### src/rtl/nn_feeder_pkg.sv
// Shared definitions for the neural-network frame feeder.
//   state_e       : feeder FSM states
//   NB            : bytes per frame at the default geometry
//   TIMEOUT_CLASS : class code reported when the network never signals done
package nn_feeder_pkg;

  typedef enum logic [2:0] {
    COLLECT,
    LABEL,
    LOAD,
    WAIT,
    RESULT
  } state_e;

  localparam int unsigned DEF_IMAGE_BITS = 256;
  localparam int unsigned DEF_BYTE_WIDTH = 8;
  localparam int unsigned NB             = DEF_IMAGE_BITS / DEF_BYTE_WIDTH;
  localparam logic [3:0]  TIMEOUT_CLASS  = 4'hF;

endpackage

### src/rtl/nn_frame_assembler.sv
// Byte-to-vector assembler. Byte k of a frame is written to
// image_o[k*BYTE_WIDTH +: BYTE_WIDTH]; the counter wraps after the last byte.
//   clk, reset         : clock, async active-high reset
//   wr_en_i            : accept data_i this cycle
//   data_i             : image byte
//   frame_complete_o   : current write is the last byte of the frame
//   cnt_zero_o         : byte counter is at the start of a frame
//   image_o            : assembled image vector (held until overwritten)
module nn_frame_assembler #(
  parameter int unsigned IMAGE_BITS = 256,
  parameter int unsigned BYTE_WIDTH = 8
) (
  input  logic                  clk,
  input  logic                  reset,
  input  logic                  wr_en_i,
  input  logic [BYTE_WIDTH-1:0] data_i,
  output logic                  frame_complete_o,
  output logic                  cnt_zero_o,
  output logic [IMAGE_BITS-1:0] image_o
);

  localparam int unsigned NBY = IMAGE_BITS / BYTE_WIDTH;
  localparam int unsigned CW  = (NBY > 1) ? $clog2(NBY) : 1;
  localparam logic [CW-1:0] LAST = CW'(NBY - 1);

  logic [CW-1:0]         cnt_q, cnt_d;
  logic [IMAGE_BITS-1:0] image_q;

  always_comb begin
    cnt_d = cnt_q;
    if (wr_en_i) begin
      cnt_d = (cnt_q == LAST) ? '0 : cnt_q + 1'b1;
    end
  end

  always_ff @(posedge clk or posedge reset) begin
    if (reset) begin
      cnt_q   <= '0;
      image_q <= '0;
    end else begin
      cnt_q <= cnt_d;
      if (wr_en_i) begin
        image_q[cnt_q*BYTE_WIDTH +: BYTE_WIDTH] <= data_i;
      end
    end
  end

  assign frame_complete_o = wr_en_i && (cnt_q == LAST);
  assign cnt_zero_o       = (cnt_q == '0);
  assign image_o          = image_q;

endmodule

### src/rtl/nn_frame_feeder.sv
// Front end for the neural-network classifier: collects an image byte
// stream, pulses nn_load, waits for a rising nn_done (or a timeout) and
// returns the class over a valid/ready handshake.
// Optional feature macro: SCORE_EN (label byte per frame plus
// correct_count/total_count scoring counters).
//   clk, reset                  : clock, async active-high reset
//   in_data/in_valid/in_ready   : image byte stream (label byte with SCORE_EN)
//   nn_input, nn_load           : vector and start pulse to the network
//   nn_done, nn_max             : completion and class from the network
//   result_class/_timeout/_valid/_ready : result handshake
//   busy                        : high unless idle at the start of a frame
//   correct_count, total_count  : scoring counters (SCORE_EN only)
module nn_frame_feeder
  import nn_feeder_pkg::*;
#(
  parameter int unsigned IMAGE_BITS     = DEF_IMAGE_BITS,
  parameter int unsigned BYTE_WIDTH     = DEF_BYTE_WIDTH,
  parameter int unsigned CLASS_BITS     = 4,
  parameter int unsigned TIMEOUT_CYCLES = 4096,
  parameter int unsigned CNT_WIDTH      = 16
) (
  input  logic                  clk,
  input  logic                  reset,
  input  logic [BYTE_WIDTH-1:0] in_data,
  input  logic                  in_valid,
  output logic                  in_ready,
  output logic [IMAGE_BITS-1:0] nn_input,
  output logic                  nn_load,
  input  logic                  nn_done,
  input  logic [CLASS_BITS-1:0] nn_max,
  output logic [CLASS_BITS-1:0] result_class,
  output logic                  result_timeout,
  output logic                  result_valid,
  input  logic                  result_ready,
`ifdef SCORE_EN
  output logic [CNT_WIDTH-1:0]  correct_count,
  output logic [CNT_WIDTH-1:0]  total_count,
`endif
  output logic                  busy
);

  localparam int unsigned TW = (TIMEOUT_CYCLES > 2) ? $clog2(TIMEOUT_CYCLES) : 1;
  localparam logic [TW-1:0] TIMER_LAST = TW'(TIMEOUT_CYCLES - 1);

  state_e                state_q;
  logic                  in_ready_q;
  logic                  nn_load_q;
  logic [TW-1:0]         timer_q;
  logic                  done_prev_q;
  logic [CLASS_BITS-1:0] result_class_q;
  logic                  result_timeout_q;
  logic                  result_valid_q;
`ifdef SCORE_EN
  logic [CLASS_BITS-1:0] label_q;
  logic [CNT_WIDTH-1:0]  correct_q;
  logic [CNT_WIDTH-1:0]  total_q;
`endif

  logic byte_wr;
  logic frame_complete;
  logic cnt_zero;
  logic done_rise;

  // Only image bytes reach the assembler; the label byte is captured here.
  assign byte_wr   = in_valid && in_ready_q && (state_q == COLLECT);
  assign done_rise = nn_done && !done_prev_q;

  nn_frame_assembler #(
    .IMAGE_BITS (IMAGE_BITS),
    .BYTE_WIDTH (BYTE_WIDTH)
  ) u_assembler (
    .clk              (clk),
    .reset            (reset),
    .wr_en_i          (byte_wr),
    .data_i           (in_data),
    .frame_complete_o (frame_complete),
    .cnt_zero_o       (cnt_zero),
    .image_o          (nn_input)
  );

  always_ff @(posedge clk or posedge reset) begin
    if (reset) begin
      state_q          <= COLLECT;
      in_ready_q       <= 1'b0;
      nn_load_q        <= 1'b0;
      timer_q          <= '0;
      done_prev_q      <= 1'b0;
      result_class_q   <= '0;
      result_timeout_q <= 1'b0;
      result_valid_q   <= 1'b0;
`ifdef SCORE_EN
      label_q          <= '0;
      correct_q        <= '0;
      total_q          <= '0;
`endif
    end else begin
      done_prev_q <= nn_done;
      case (state_q)
        COLLECT: begin
          in_ready_q <= 1'b1;
          if (frame_complete) begin
`ifdef SCORE_EN
            state_q    <= LABEL;
`else
            state_q    <= LOAD;
            nn_load_q  <= 1'b1;
            in_ready_q <= 1'b0;
`endif
          end
        end
        LABEL: begin
`ifdef SCORE_EN
          if (in_valid && in_ready_q) begin
            label_q    <= in_data[CLASS_BITS-1:0];
            state_q    <= LOAD;
            nn_load_q  <= 1'b1;
            in_ready_q <= 1'b0;
          end
`else
          state_q <= COLLECT;
`endif
        end
        LOAD: begin
          nn_load_q <= 1'b0;
          timer_q   <= '0;
          state_q   <= WAIT;
        end
        WAIT: begin
          // A done edge wins over a timeout landing in the same cycle.
          if (done_rise) begin
            result_class_q   <= nn_max;
            result_timeout_q <= 1'b0;
            result_valid_q   <= 1'b1;
            state_q          <= RESULT;
          end else if (timer_q == TIMER_LAST) begin
            result_class_q   <= CLASS_BITS'(TIMEOUT_CLASS);
            result_timeout_q <= 1'b1;
            result_valid_q   <= 1'b1;
            state_q          <= RESULT;
          end else begin
            timer_q <= timer_q + 1'b1;
          end
        end
        RESULT: begin
          if (result_ready) begin
            result_valid_q <= 1'b0;
            in_ready_q     <= 1'b1;
            state_q        <= COLLECT;
`ifdef SCORE_EN
            if (total_q != '1) begin
              total_q <= total_q + 1'b1;
            end
            if (!result_timeout_q && (result_class_q == label_q) && (correct_q != '1)) begin
              correct_q <= correct_q + 1'b1;
            end
`endif
          end
        end
        default: state_q <= COLLECT;
      endcase
    end
  end

  assign in_ready       = in_ready_q;
  assign nn_load        = nn_load_q;
  assign result_class   = result_class_q;
  assign result_timeout = result_timeout_q;
  assign result_valid   = result_valid_q;
  assign busy           = (state_q != COLLECT) || !cnt_zero;
`ifdef SCORE_EN
  assign correct_count  = correct_q;
  assign total_count    = total_q;
`endif

endmodule

### config.mk
export PLATFORM = ihp-sg13g2
export DESIGN_NAME = nn_frame_feeder
export DESIGN_NICKNAME = d
export VERILOG_FILES = /design/src/rtl/nn_feeder_pkg.sv /design/src/rtl/nn_frame_assembler.sv /design/src/rtl/nn_frame_feeder.sv
export SDC_FILE = /design/constraint.sdc
export NUM_CORES = 1
export LEC_CHECK = 0
export BUFFER_PORTS_ARGS = -buffer_cell sg13g2_buf_2
export CAP_MARGIN = 0
export CORE_ASPECT_RATIO = 1.4
export CORE_MARGIN = 24
export CORE_UTILIZATION = 25
export DETAILED_ROUTE_END_ITERATION = 8
export GPL_TIMING_DRIVEN = 0
export PLACE_DENSITY_LB_ADDON = 0.08
export SLEW_MARGIN = 10
export SYNTH_ARGS = -nofsm -noshare
export SYNTH_HDL_FRONTEND = slang
export SYNTH_SLANG_ARGS = --single-unit
### constraint.sdc
create_clock -name clk -period 9.3 [get_ports clk]
set_input_delay 0.465 -clock clk [delete_from_list [all_inputs] [get_ports clk]]
set_output_delay 0.465 -clock clk [all_outputs]
set_load 0.02 [all_outputs]
==> results of run 1 <==
-- synthesized netlist by cell type (6+ instances only) --
library cell  instances
nand3b_1              7
nor3_1                6
o21ai_1              28
buf_1                17
buf_2                40
or4_1                 7
inv_1                19
and2_1               28
nand2b_1              6
or2_1                 9
a22oi_1               6
nor2_1               32
nand2_1              21
dfrbpq_1            285
nand3_1              17
a21oi_1               8
mux2_1              250
buf_4                29
-- through the flow --
step / total power, mW / cells / worst slack [ns]
6_report: 4.94 / 1258 / 7.36
5_1_grt: 5.17 / 1258 / 7.19
4_1_cts: 5.01 / 1258 / 7.28
3_5_place_dp: 3.83 / 1208 / 7.11
3_3_place_gp: 3.83 / 1120 / 1.14
2_1_floorplan: 3.20 / 847 / 3.82
-- how the worst max path moves through the flow --
stage                               end  slack, ns  depth (start not counted)
2_1_floorplan               done_prev_q       3.82                          1
3_3_place_gp   u_assembler.image_o[206]       1.14                          2
3_5_place_dp    u_assembler.image_o[64]       7.11                          8
4_1_cts                            busy       7.28                          8
5_1_grt                            busy       7.19                          8
6_report                           busy       7.36                          8
-- routing by layer --
layer	up-vias	part of all wire, %
Metal5	-	0.0033
Metal4	2	0.22
Metal3	28	48
Metal2	3666	51
Metal1	3949	-
-- flip-flops by register name, indices dropped and copies added, names as in the netlist --
name and cells:
u_assembler.image_o 256, timer_q 12, u_assembler.cnt_q 5, result_class 4, state_q 3, done_prev_q 1, in_ready 1, nn_load 1
result_timeout 1, result_valid 1
-- worst max-delay path, stage by stage (launching register included) --
cell and delay, ns:
dfrbpq_1 0.17, buf_4 0.07, buf_1 0.14, nor4_2 0.20
nand2b_1 0.09, buf_4 0.09, buf_1 0.15, or3_1 0.18
buf_2 0.11
-- cells by family after synthesis --
kind of cell / count (synthesis) / share of synthesized area, %
mux: 250 / 21.0
buf+inv: 111 / 5.28
flops: 285 / 64.7
xor+xnor: 6 / 0.404
compound gates: 43 / 1.88
simple gates: 152 / 6.66
-- power groups by stage --
| stage | clock (mW) | combinational (mW) | sequential [mW] |
|---|---|---|---|
| finish | 1.17 | 1.29 | 2.48 |
| global route | 1.23 | 1.42 | 2.52 |
| global placement | 0 | 1.29 | 2.54 |
| detailed placement | 0 | 1.34 | 2.49 |
| floorplan | 0 | 0.476 | 2.73 |
| CTS | 1.18 | 1.34 | 2.49 |
-- final cells by class --
class,instances,area [µm²]
Multi-Input combinational cell,451,6460
Buffer,91,1030
Fill cell,5457,58400
Clock buffer,50,2250
Timing Repair Buffer,361,3120
Sequential cell,285,14000
Inverter,20,114
==> results.json, run 1 <==
{
  "crit_arrival_ns": 1.47,
  "worstHoldStart": "result_class[2]",
  "use_metal2_pct": 15.8,
  "post-cts-setup-buffers": 0,
  "grt_pass1_wl_mm": 83.4,
  "layout_common_cells": "buf_2, dfrbpq_1, mux2_1, buf_1, buf_16",
  "holdPathEnd": "result_class[2]",
  "cts_tree": "built",
  "worst_slew_pin_slew_ns": 0.449,
  "start_util_pct": 25.3,
  "grt_setup_unrepaired": "no",
  "io_pins": 282,
  "cts_hold_buf": 0,
  "final_common_cell": "buf_2",
  "synthToLayoutAreaGrowth_pct": 24.9,
  "vdd_ir_drop_max_v": 0.00187,
  "first_pass_iters": 4,
  "cts_root_buffer": "buf_16",
  "fp.dieW_um": 296,
  "ys_top_cells_by_area": "dfrbpq_1, mux2_1, buf_4",
  "routed_wl_mm": 60.5,
  "holdWs_ns": 0.284,
  "h-tree-depth": 3,
  "tap_cells": 0,
  "place_area_um2": 24700,
  "p_per_area_nw_per_um2": 183,
  "power_frac_clock_pct": 23.7,
  "route.metal3.wl_mm": 29.3,
  "ys_ff_latch": 285,
  "drive_above_1_share_pct": 32.0,
  "grt_max_degree": 9,
  "cts_max_path_buffers": 3,
  "worst_skew_pair.late_latency_ns": 0.27,
  "worst_ep_required_time_ns": 8.84,
  "final_core_util_pct": 31.5,
  "period_minus_slack_ns": 1.94,
  "critPathLaunch": "u_assembler.cnt_q[2]",
  "leakage_nw": 3850,
  "cts_resized": 0,
  "pwr-share-comb_pct": 26.1,
  "worst_hold_path_type": "flip-flop to flip-flop",
  "hpwl_mm": 47.3,
  "crit_path_max_fanout": 8,
  "cap_violations": 0,
  "wl_metal2_mm": 31.1,
  "numCtsBuffers": 45,
  "metal4_length_um": 132,
  "skew_ns": 0.00464,
  "die_h_um": 396,
  "endpoint_kind": "output pin",
  "ys_seq_area_share_pct": 64.7,
  "grtUsagemetal4_pct": 0,
  "wire_per_inst_um": 48.1,
  "fmax_mhz": 516,
  "seqPwrFrac_pct": 50.2,
  "grt_pass1_vias": 8716,
  "cts_sinks": 285,
  "synth_area_per_cell_um2": 25.5,
  "gp_congestion": 0.537,
  "r2r-end": "u_assembler.image_o[75]",
  "synthFlopType": "dfrbpq_1",
  "grtUsagemetal3_pct": 11.6,
  "reg2reg_slack_ns": 7.39,
  "critPathKind": "flip-flop to output pin",
  "drv_slew": 0,
  "internal-power_mw": 3.65,
  "std_cell_rows": 91,
  "design_area_um2": 26900,
  "grt_usage_pct": 6.75,
  "setup_viol": 0,
  "antenna_left": 0,
  "yosysTopAreaCell": "dfrbpq_1",
  "syn_nets": 864,
  "reg2reg_depth": 11,
  "cp-start-kind": "flip-flop",
  "antenna_found_initial": 0,
  "synth_top_area_share_pct": 64.7,
  "p_switching_mw": 1.29,
  "finalHoldViolCount": 0,
  "status": "complete, no violations",
  "ys_warn_count": 1,
  "layout.nets": 1272,
  "ys_types": 30,
  "coreArea_um2": 85400,
  "die_area_um2": 117000,
  "grt_overflow": 0,
  "clkSlewWorstSetupHoldPaths_ns": 0.03,
  "drv_fanout": 0,
  "viasPerCell": 6.08,
  "hold_depth": 2,
  "postSynthCellCount": 847,
  "portBuffers": 273,
  "swShare_pct": 26.1,
  "vias": 7645,
  "top_usage_layer": "Metal2",
  "drt_iter0_markers": 301,
  "netlist_area_um2": 21600,
  "r2r-start": "u_assembler.cnt_q[2]",
  "drcViolationCount": 0,
  "relSlewSlack_pct": 82.1,
  "fin_setup_tns_ns": 0,
  "num_antenna_cells": 0,
  "post-route-period-util_pct": 20.8
}
No activity file was read; power rests on OpenSTA's default activity.
==> run 2: changes to the inputs <==
--- a/config.mk
+++ b/config.mk
@@ -5,6 +5,7 @@
 export SDC_FILE = /design/constraint.sdc
 export NUM_CORES = 1
 export LEC_CHECK = 0
+export ABC_AREA = 1
 export BUFFER_PORTS_ARGS = -buffer_cell sg13g2_buf_2
 export CAP_MARGIN = 0
 export CORE_ASPECT_RATIO = 1.4
==> constraint.sdc (replaced) <==
create_clock -name clk -period 1.8 [get_ports clk]
set_input_delay 0.09 -clock clk [delete_from_list [all_inputs] [get_ports clk]]
set_output_delay 0.09 -clock clk [all_outputs]
set_load 0.02 [all_outputs]
==> results.json, run 2 <==
{
  "status": "complete, no violations",
  "synthTopCellsByCount": "dfrbpq_1, nand2_1, o21ai_1",
  "grt_overflow": 0,
  "period_minus_slack_ns": 1.69,
  "leakage_nw": 3630,
  "synth_xor_area_share_pct": 0.342,
  "gp_congestion": 0.533,
  "cap_violations": 0,
  "hold_depth": 3,
  "first_pass_iters": 4,
  "grt_max_degree": 9,
  "clkSlewWorstSetupHoldPaths_ns": 0.03,
  "h-tree-depth": 3,
  "critPathKind": "flip-flop to flip-flop",
  "r2r-start": "u_assembler.cnt_q[2]",
  "hpwl_mm": 50.1,
  "p_per_area_nw_per_um2": 894,
  "fin_setup_tns_ns": 0,
  "cts_tree": "built",
  "seqPwrFrac_pct": 49.7,
  "numCtsBuffers": 45,
  "ys_types": 26,
  "holdPathEnd": "u_assembler.image_o[60]",
  "swShare_pct": 27.6,
  "post-route-period-util_pct": 93.9,
  "fp.dieW_um": 294,
  "synth_top_area_share_pct": 65.8,
  "r2r-end": "u_assembler.image_o[134]",
  "ys_ff_latch": 285,
  "fmax_mhz": 592,
  "tap_cells": 0,
  "synth_area_per_cell_um2": 18.9,
  "relSlewSlack_pct": 80.3,
  "drv_fanout": 0,
  "portBuffers": 281,
  "die_area_um2": 116000,
  "syn_nets": 1142,
  "synthSimpleGateAreaFrac_pct": 16.5,
  "synth_comb_area_leader": "simple AND/OR/NAND/NOR gates",
  "grt_pass1_vias": 10500,
  "cts_max_path_buffers": 3,
  "num_antenna_cells": 0,
  "grt_setup_unrepaired": "yes",
  "internal-power_mw": 18.4,
  "p_switching_mw": 7.00,
  "layout_common_cells": "buf_2, dfrbpq_1, nand2_1, o21ai_1, buf_1",
  "vdd_ir_drop_max_v": 0.0130,
  "antenna_left": 0,
  "worst_ep_required_time_ns": 1.94,
  "viasPerCell": 5.80,
  "synth_mux_area_share_pct": 0.684,
  "synthToLayoutAreaGrowth_pct": 33.7,
  "ys_seq_area_share_pct": 65.8,
  "finalHoldViolCount": 0,
  "drcViolationCount": 0,
  "final_common_cell": "buf_2",
  "grt_pass1_wl_mm": 88.9,
  "antenna_found_initial": 0,
  "die_h_um": 393,
  "cp-start-kind": "flip-flop",
  "drt_iter0_markers": 283,
  "crit_path_max_fanout": 8,
  "ys_top_cells_by_area": "dfrbpq_1, o21ai_1, nand2_1",
  "wire_per_inst_um": 38.9,
  "endpoint_kind": "flip-flop",
  "coreArea_um2": 83600,
  "reg2reg_depth": 17,
  "std_cell_rows": 90,
  "skew_ns": 0.00475,
  "ys_warn_count": 1,
  "synth_compound_area_share_pct": 11.1,
  "post-synth-top-count-cell": "dfrbpq_1",
  "io_pins": 282,
  "worst_slew_pin_slew_ns": 0.493,
  "setup_viol": 0,
  "crit_arrival_ns": 1.83,
  "netlist_area_um2": 21200,
  "cts_root_buffer": "buf_16",
  "yosysTopAreaCell": "dfrbpq_1",
  "layout.nets": 1668,
  "start_util_pct": 25.4,
  "worstHoldStart": "in_data[4]",
  "finalPower_mw": 25.4,
  "synthFlopType": "dfrbpq_1",
  "worst_skew_pair.late_latency_ns": 0.27,
  "drv_slew": 0,
  "drive_above_1_share_pct": 31.3,
  "grt_usage_pct": 7.18,
  "cts_sinks": 285,
  "power_frac_clock_pct": 23.8,
  "pwr-share-comb_pct": 26.5,
  "vias": 9585,
  "reg2reg_slack_ns": 0.11,
  "worst_hold_path_type": "input port to flip-flop",
  "largest_reg_flops": 256,
  "routed_wl_mm": 64.3,
  "postSynthCellCount": 1125
}
## run 2: cell families after synthesis
logic type / Yosys count
compound gates: 258
xor+xnor: 5
buf+inv: 138
flops: 285
mux: 8
simple gates: 431
## run 2: worst max path at each step
stage                               startpoint                       end  slack [ns]  cells past startpoint
after floorplan                          reset               done_prev_q        0.26                      1
final                     u_assembler.cnt_q[2]  u_assembler.image_o[134]        0.11                     17
after detailed placement  u_assembler.cnt_q[0]   u_assembler.image_o[10]       -0.82                     17
after global placement                   reset  u_assembler.image_o[158]       -0.70                      2
after CTS                 u_assembler.cnt_q[0]   u_assembler.image_o[42]      0.0008                     16
after global routing      u_assembler.cnt_q[0]  u_assembler.image_o[156]       -0.04                     15
## run 2: metal layers
layer	track usage (%)	part of all wire, %	up-vias	wire length [µm]
Metal2	15.3	48	4562	30700
Metal1	-	-	5011	-
Metal5	0	0	-	0
Metal4	0	0.039	0	25
Metal3	13.5	52	12	33600
## run 2: cell type report
cell class,instances,area (µm²)
fillers,5473,55200
flip-flops and latches,285,14000
multi-input cells,702,6130
repair buffers,482,4720
clock buffers,50,2250
plain buffers,65,893
inverters,70,405
## run 2: power by group through the flow
stage | logic, mW | clock network (mW) | registers (mW)
2_1_floorplan | 2.04 | 0 | 13.7
4_1_cts | 6.72 | 6.14 | 12.6
3_3_place_gp | 6.11 | 0 | 12.7
5_1_grt | 7.43 | 6.40 | 12.8
6_report | 6.71 | 6.04 | 12.6
3_5_place_dp | 6.36 | 0 | 12.7
## run 2: repair_timing
item                                    4_1_cts  5_1_grt
pin swaps                                    15       21
hold endpoints to repair                      9        0
resized for setup                            93       64
setup buffers                                48       34
endpoints found under the setup margin      235      232
hold buffers                                  8        0
## run 2: worst max-delay path: stages, from the launching register on
cell,delay (ns)
dfrbpq_2,0.18
buf_8,0.08
inv_4,0.03
buf_8,0.07
nand2_2,0.06
nor2_2,0.11
buf_1,0.10
buf_1,0.07
buf_1,0.06
buf_1,0.06
buf_1,0.07
buf_1,0.06
buf_1,0.06
nand3_1,0.13
buf_4,0.12
buf_1,0.09
buf_4,0.10
o21ai_1,0.08
## run 2: per-stage QoR
| step | hold WS (ns) | setup WS, ns | instances | cell area [µm²] | util [%] |
|---|---|---|---|---|---|
| after global routing | 0.00899 | -0.0413 | 1654 | 28400 | 33.9 |
| after floorplan | 0.122 | 0.256 | 1125 | 21200 | - |
| after global placement | 0.191 | -0.698 | 1406 | 23800 | 28.4 |
| after detailed placement | 0.191 | -0.820 | 1517 | 24600 | 29.4 |
| after CTS | 0.00347 | 0.000806 | 1622 | 27700 | 33.1 |
| final | 0.0621 | 0.110 | 1654 | 28400 | 33.9 |
==> run 3: changes to the inputs <==
--- a/config.mk
+++ b/config.mk
@@ -14,6 +14,7 @@
 export DETAILED_ROUTE_END_ITERATION = 8
 export GPL_TIMING_DRIVEN = 0
 export PLACE_DENSITY_LB_ADDON = 0.08
+export REMOVE_ABC_BUFFERS = 1
 export SLEW_MARGIN = 10
 export SYNTH_ARGS = -nofsm -noshare
 export SYNTH_HDL_FRONTEND = slang
==> results.json, run 3 (same netlist as run 2, synthesis figures left out) <==
{
  "design_area_um2": 27400,
  "worst_skew_pair.late_latency_ns": 0.28,
  "tap_cells": 0,
  "p_per_area_nw_per_um2": 909,
  "wire_per_inst_um": 39.5,
  "post-route-period-util_pct": 94.7,
  "worst_ep_required_time_ns": 1.94,
  "final_core_util_pct": 32.7,
  "critPathKind": "flip-flop to flip-flop",
  "gp_congestion": 0.532,
  "cts_max_path_buffers": 3,
  "antenna_left": 0,
  "synthToLayoutAreaGrowth_pct": 29.0,
  "drv_slew": 0,
  "cts_sinks": 285,
  "leakage_nw": 3680,
  "routed_wl_mm": 63.4,
  "numCtsBuffers": 45,
  "cp-start-kind": "flip-flop",
  "h-tree-depth": 3,
  "num_antenna_cells": 0,
  "holdWs_ns": 0.0641,
  "antenna_found_initial": 0,
  "place_area_um2": 24200,
  "grt_usage_pct": 7.08,
  "endpoint_kind": "flip-flop",
  "relSlewSlack_pct": 82.0,
  "drive_above_1_share_pct": 29.4,
  "seqPwrFrac_pct": 50.5,
  "grt_overflow": 0,
  "status": "complete, no violations",
  "layout_common_cells": "buf_2, dfrbpq_1, nand2_1, o21ai_1, buf_1",
  "pwr-share-comb_pct": 25.1,
  "finalHoldViolCount": 0,
  "cts_root_buffer": "buf_16",
  "grt_setup_unrepaired": "yes",
  "layout.nets": 1617,
  "grt_pass1_wl_mm": 87.4,
  "n_fill_cell": 5481,
  "seqCellArea_um2": 14000,
  "p_switching_mw": 6.90,
  "worst_slew_pin_slew_ns": 0.452,
  "vias": 9414,
  "period_minus_slack_ns": 1.70,
  "multi_input_area_um2": 6120,
  "crit_arrival_ns": 1.85,
  "drt_iter0_markers": 378,
  "dp_cells": 1501,
  "setup_viol": 0,
  "fin_cells": 1603,
  "skew_ns": 0.00740,
  "final_common_cell": "buf_2",
  "clkSlewWorstSetupHoldPaths_ns": 0.03,
  "std_cell_rows": 90,
  "fmax_mhz": 587,
  "io_pins": 282,
  "crit_path_max_fanout": 8,
  "viasPerCell": 5.87,
  "swShare_pct": 27.7,
  "drcViolationCount": 0,
  "cap_violations": 0,
  "worst_hold_path_type": "input port to flip-flop",
  "first_pass_iters": 4,
  "internal-power_mw": 18.0,
  "largest_reg_flops": 256,
  "fp.dieW_um": 294,
  "power_frac_clock_pct": 24.4,
  "grt_pass1_vias": 10200,
  "cts_tree": "built",
  "coreArea_um2": 83600,
  "portBuffers": 281,
  "die_h_um": 393,
  "hpwl_mm": 50.0,
  "drv_fanout": 0,
  "finalPower_mw": 24.9,
  "start_util_pct": 25.4,
  "die_area_um2": 116000,
  "grt_max_degree": 9,
  "vdd_ir_drop_max_v": 0.0218
}
[run 3: repair_timing]
action	CTS	global route
pin swaps	5	13
endpoints found under the setup margin	271	224
hold endpoints to repair	12	0
hold buffers	10	0
setup buffers	8	39
gates resized for setup	57	65
[run 3: worst max-delay path: stages (launching register included)]
cell,delay (ns)
dfrbpq_2,0.22
inv_4,0.04
buf_4,0.11
nand2_2,0.08
nor2_2,0.11
nor2_2,0.10
buf_4,0.11
nor2_2,0.13
inv_2,0.06
nor2_2,0.08
buf_8,0.11
nand2_2,0.07
buf_4,0.12
buf_2,0.12
o21ai_1,0.09
[run 3: stage by stage]
stage / setup TNS [ns] / worst slack [ns]
global placement: -1829.65 / -6.11
CTS: -1.02 / -0.0721
floorplan: -944.29 / -3.31
finish: 0 / 0.0958
detailed placement: -100.54 / -0.724
global route: -0.326 / -0.0261
[run 3: final cells by class]
class,count,area share [%]
multi-input cells,702,22.4
clock buffers,50,8.20
repair buffers,496,17.0
flip-flops and latches,285,51.0
inverters,70,1.43
[run 3: power groups by stage]
stage | sequential (mW) | combinational [mW] | clock [mW]
CTS | 12.6 | 6.29 | 6.16
floorplan | 13.9 | 1.75 | 0
global placement | 12.9 | 5.85 | 0
finish | 12.6 | 6.25 | 6.07
detailed placement | 12.6 | 6.15 | 0
global route | 12.8 | 6.95 | 6.40
[run 3: final timing paths]
path	start	end	slack, ns	cells past startpoint
worst max register to register	u_assembler.cnt_q[2]	u_assembler.image_o[15]	0.1	14
worst max-delay path	u_assembler.cnt_q[2]	u_assembler.image_o[15]	0.1	14
worst min register to register	u_assembler.image_o[148]	u_assembler.image_o[148]	0.28	2
min in group asynchronous	reset	u_assembler.image_o[68]	0.35	3
worst min-delay path	in_data[7]	u_assembler.image_o[191]	0.06	3
max in group asynchronous	reset	u_assembler.image_o[52]	0.60	6
[run 3: metal layers]
| layer | up-vias | wire (µm) | global-route usage [%] |
|---|---|---|---|
| Metal1 | 4886 | - | - |
| Metal2 | 4469 | 30800 | 15.8 |
| Metal3 | 59 | 32300 | 12.7 |
| Metal4 | 0 | 228 | 0 |
| Metal5 | - | 0 | 0 |
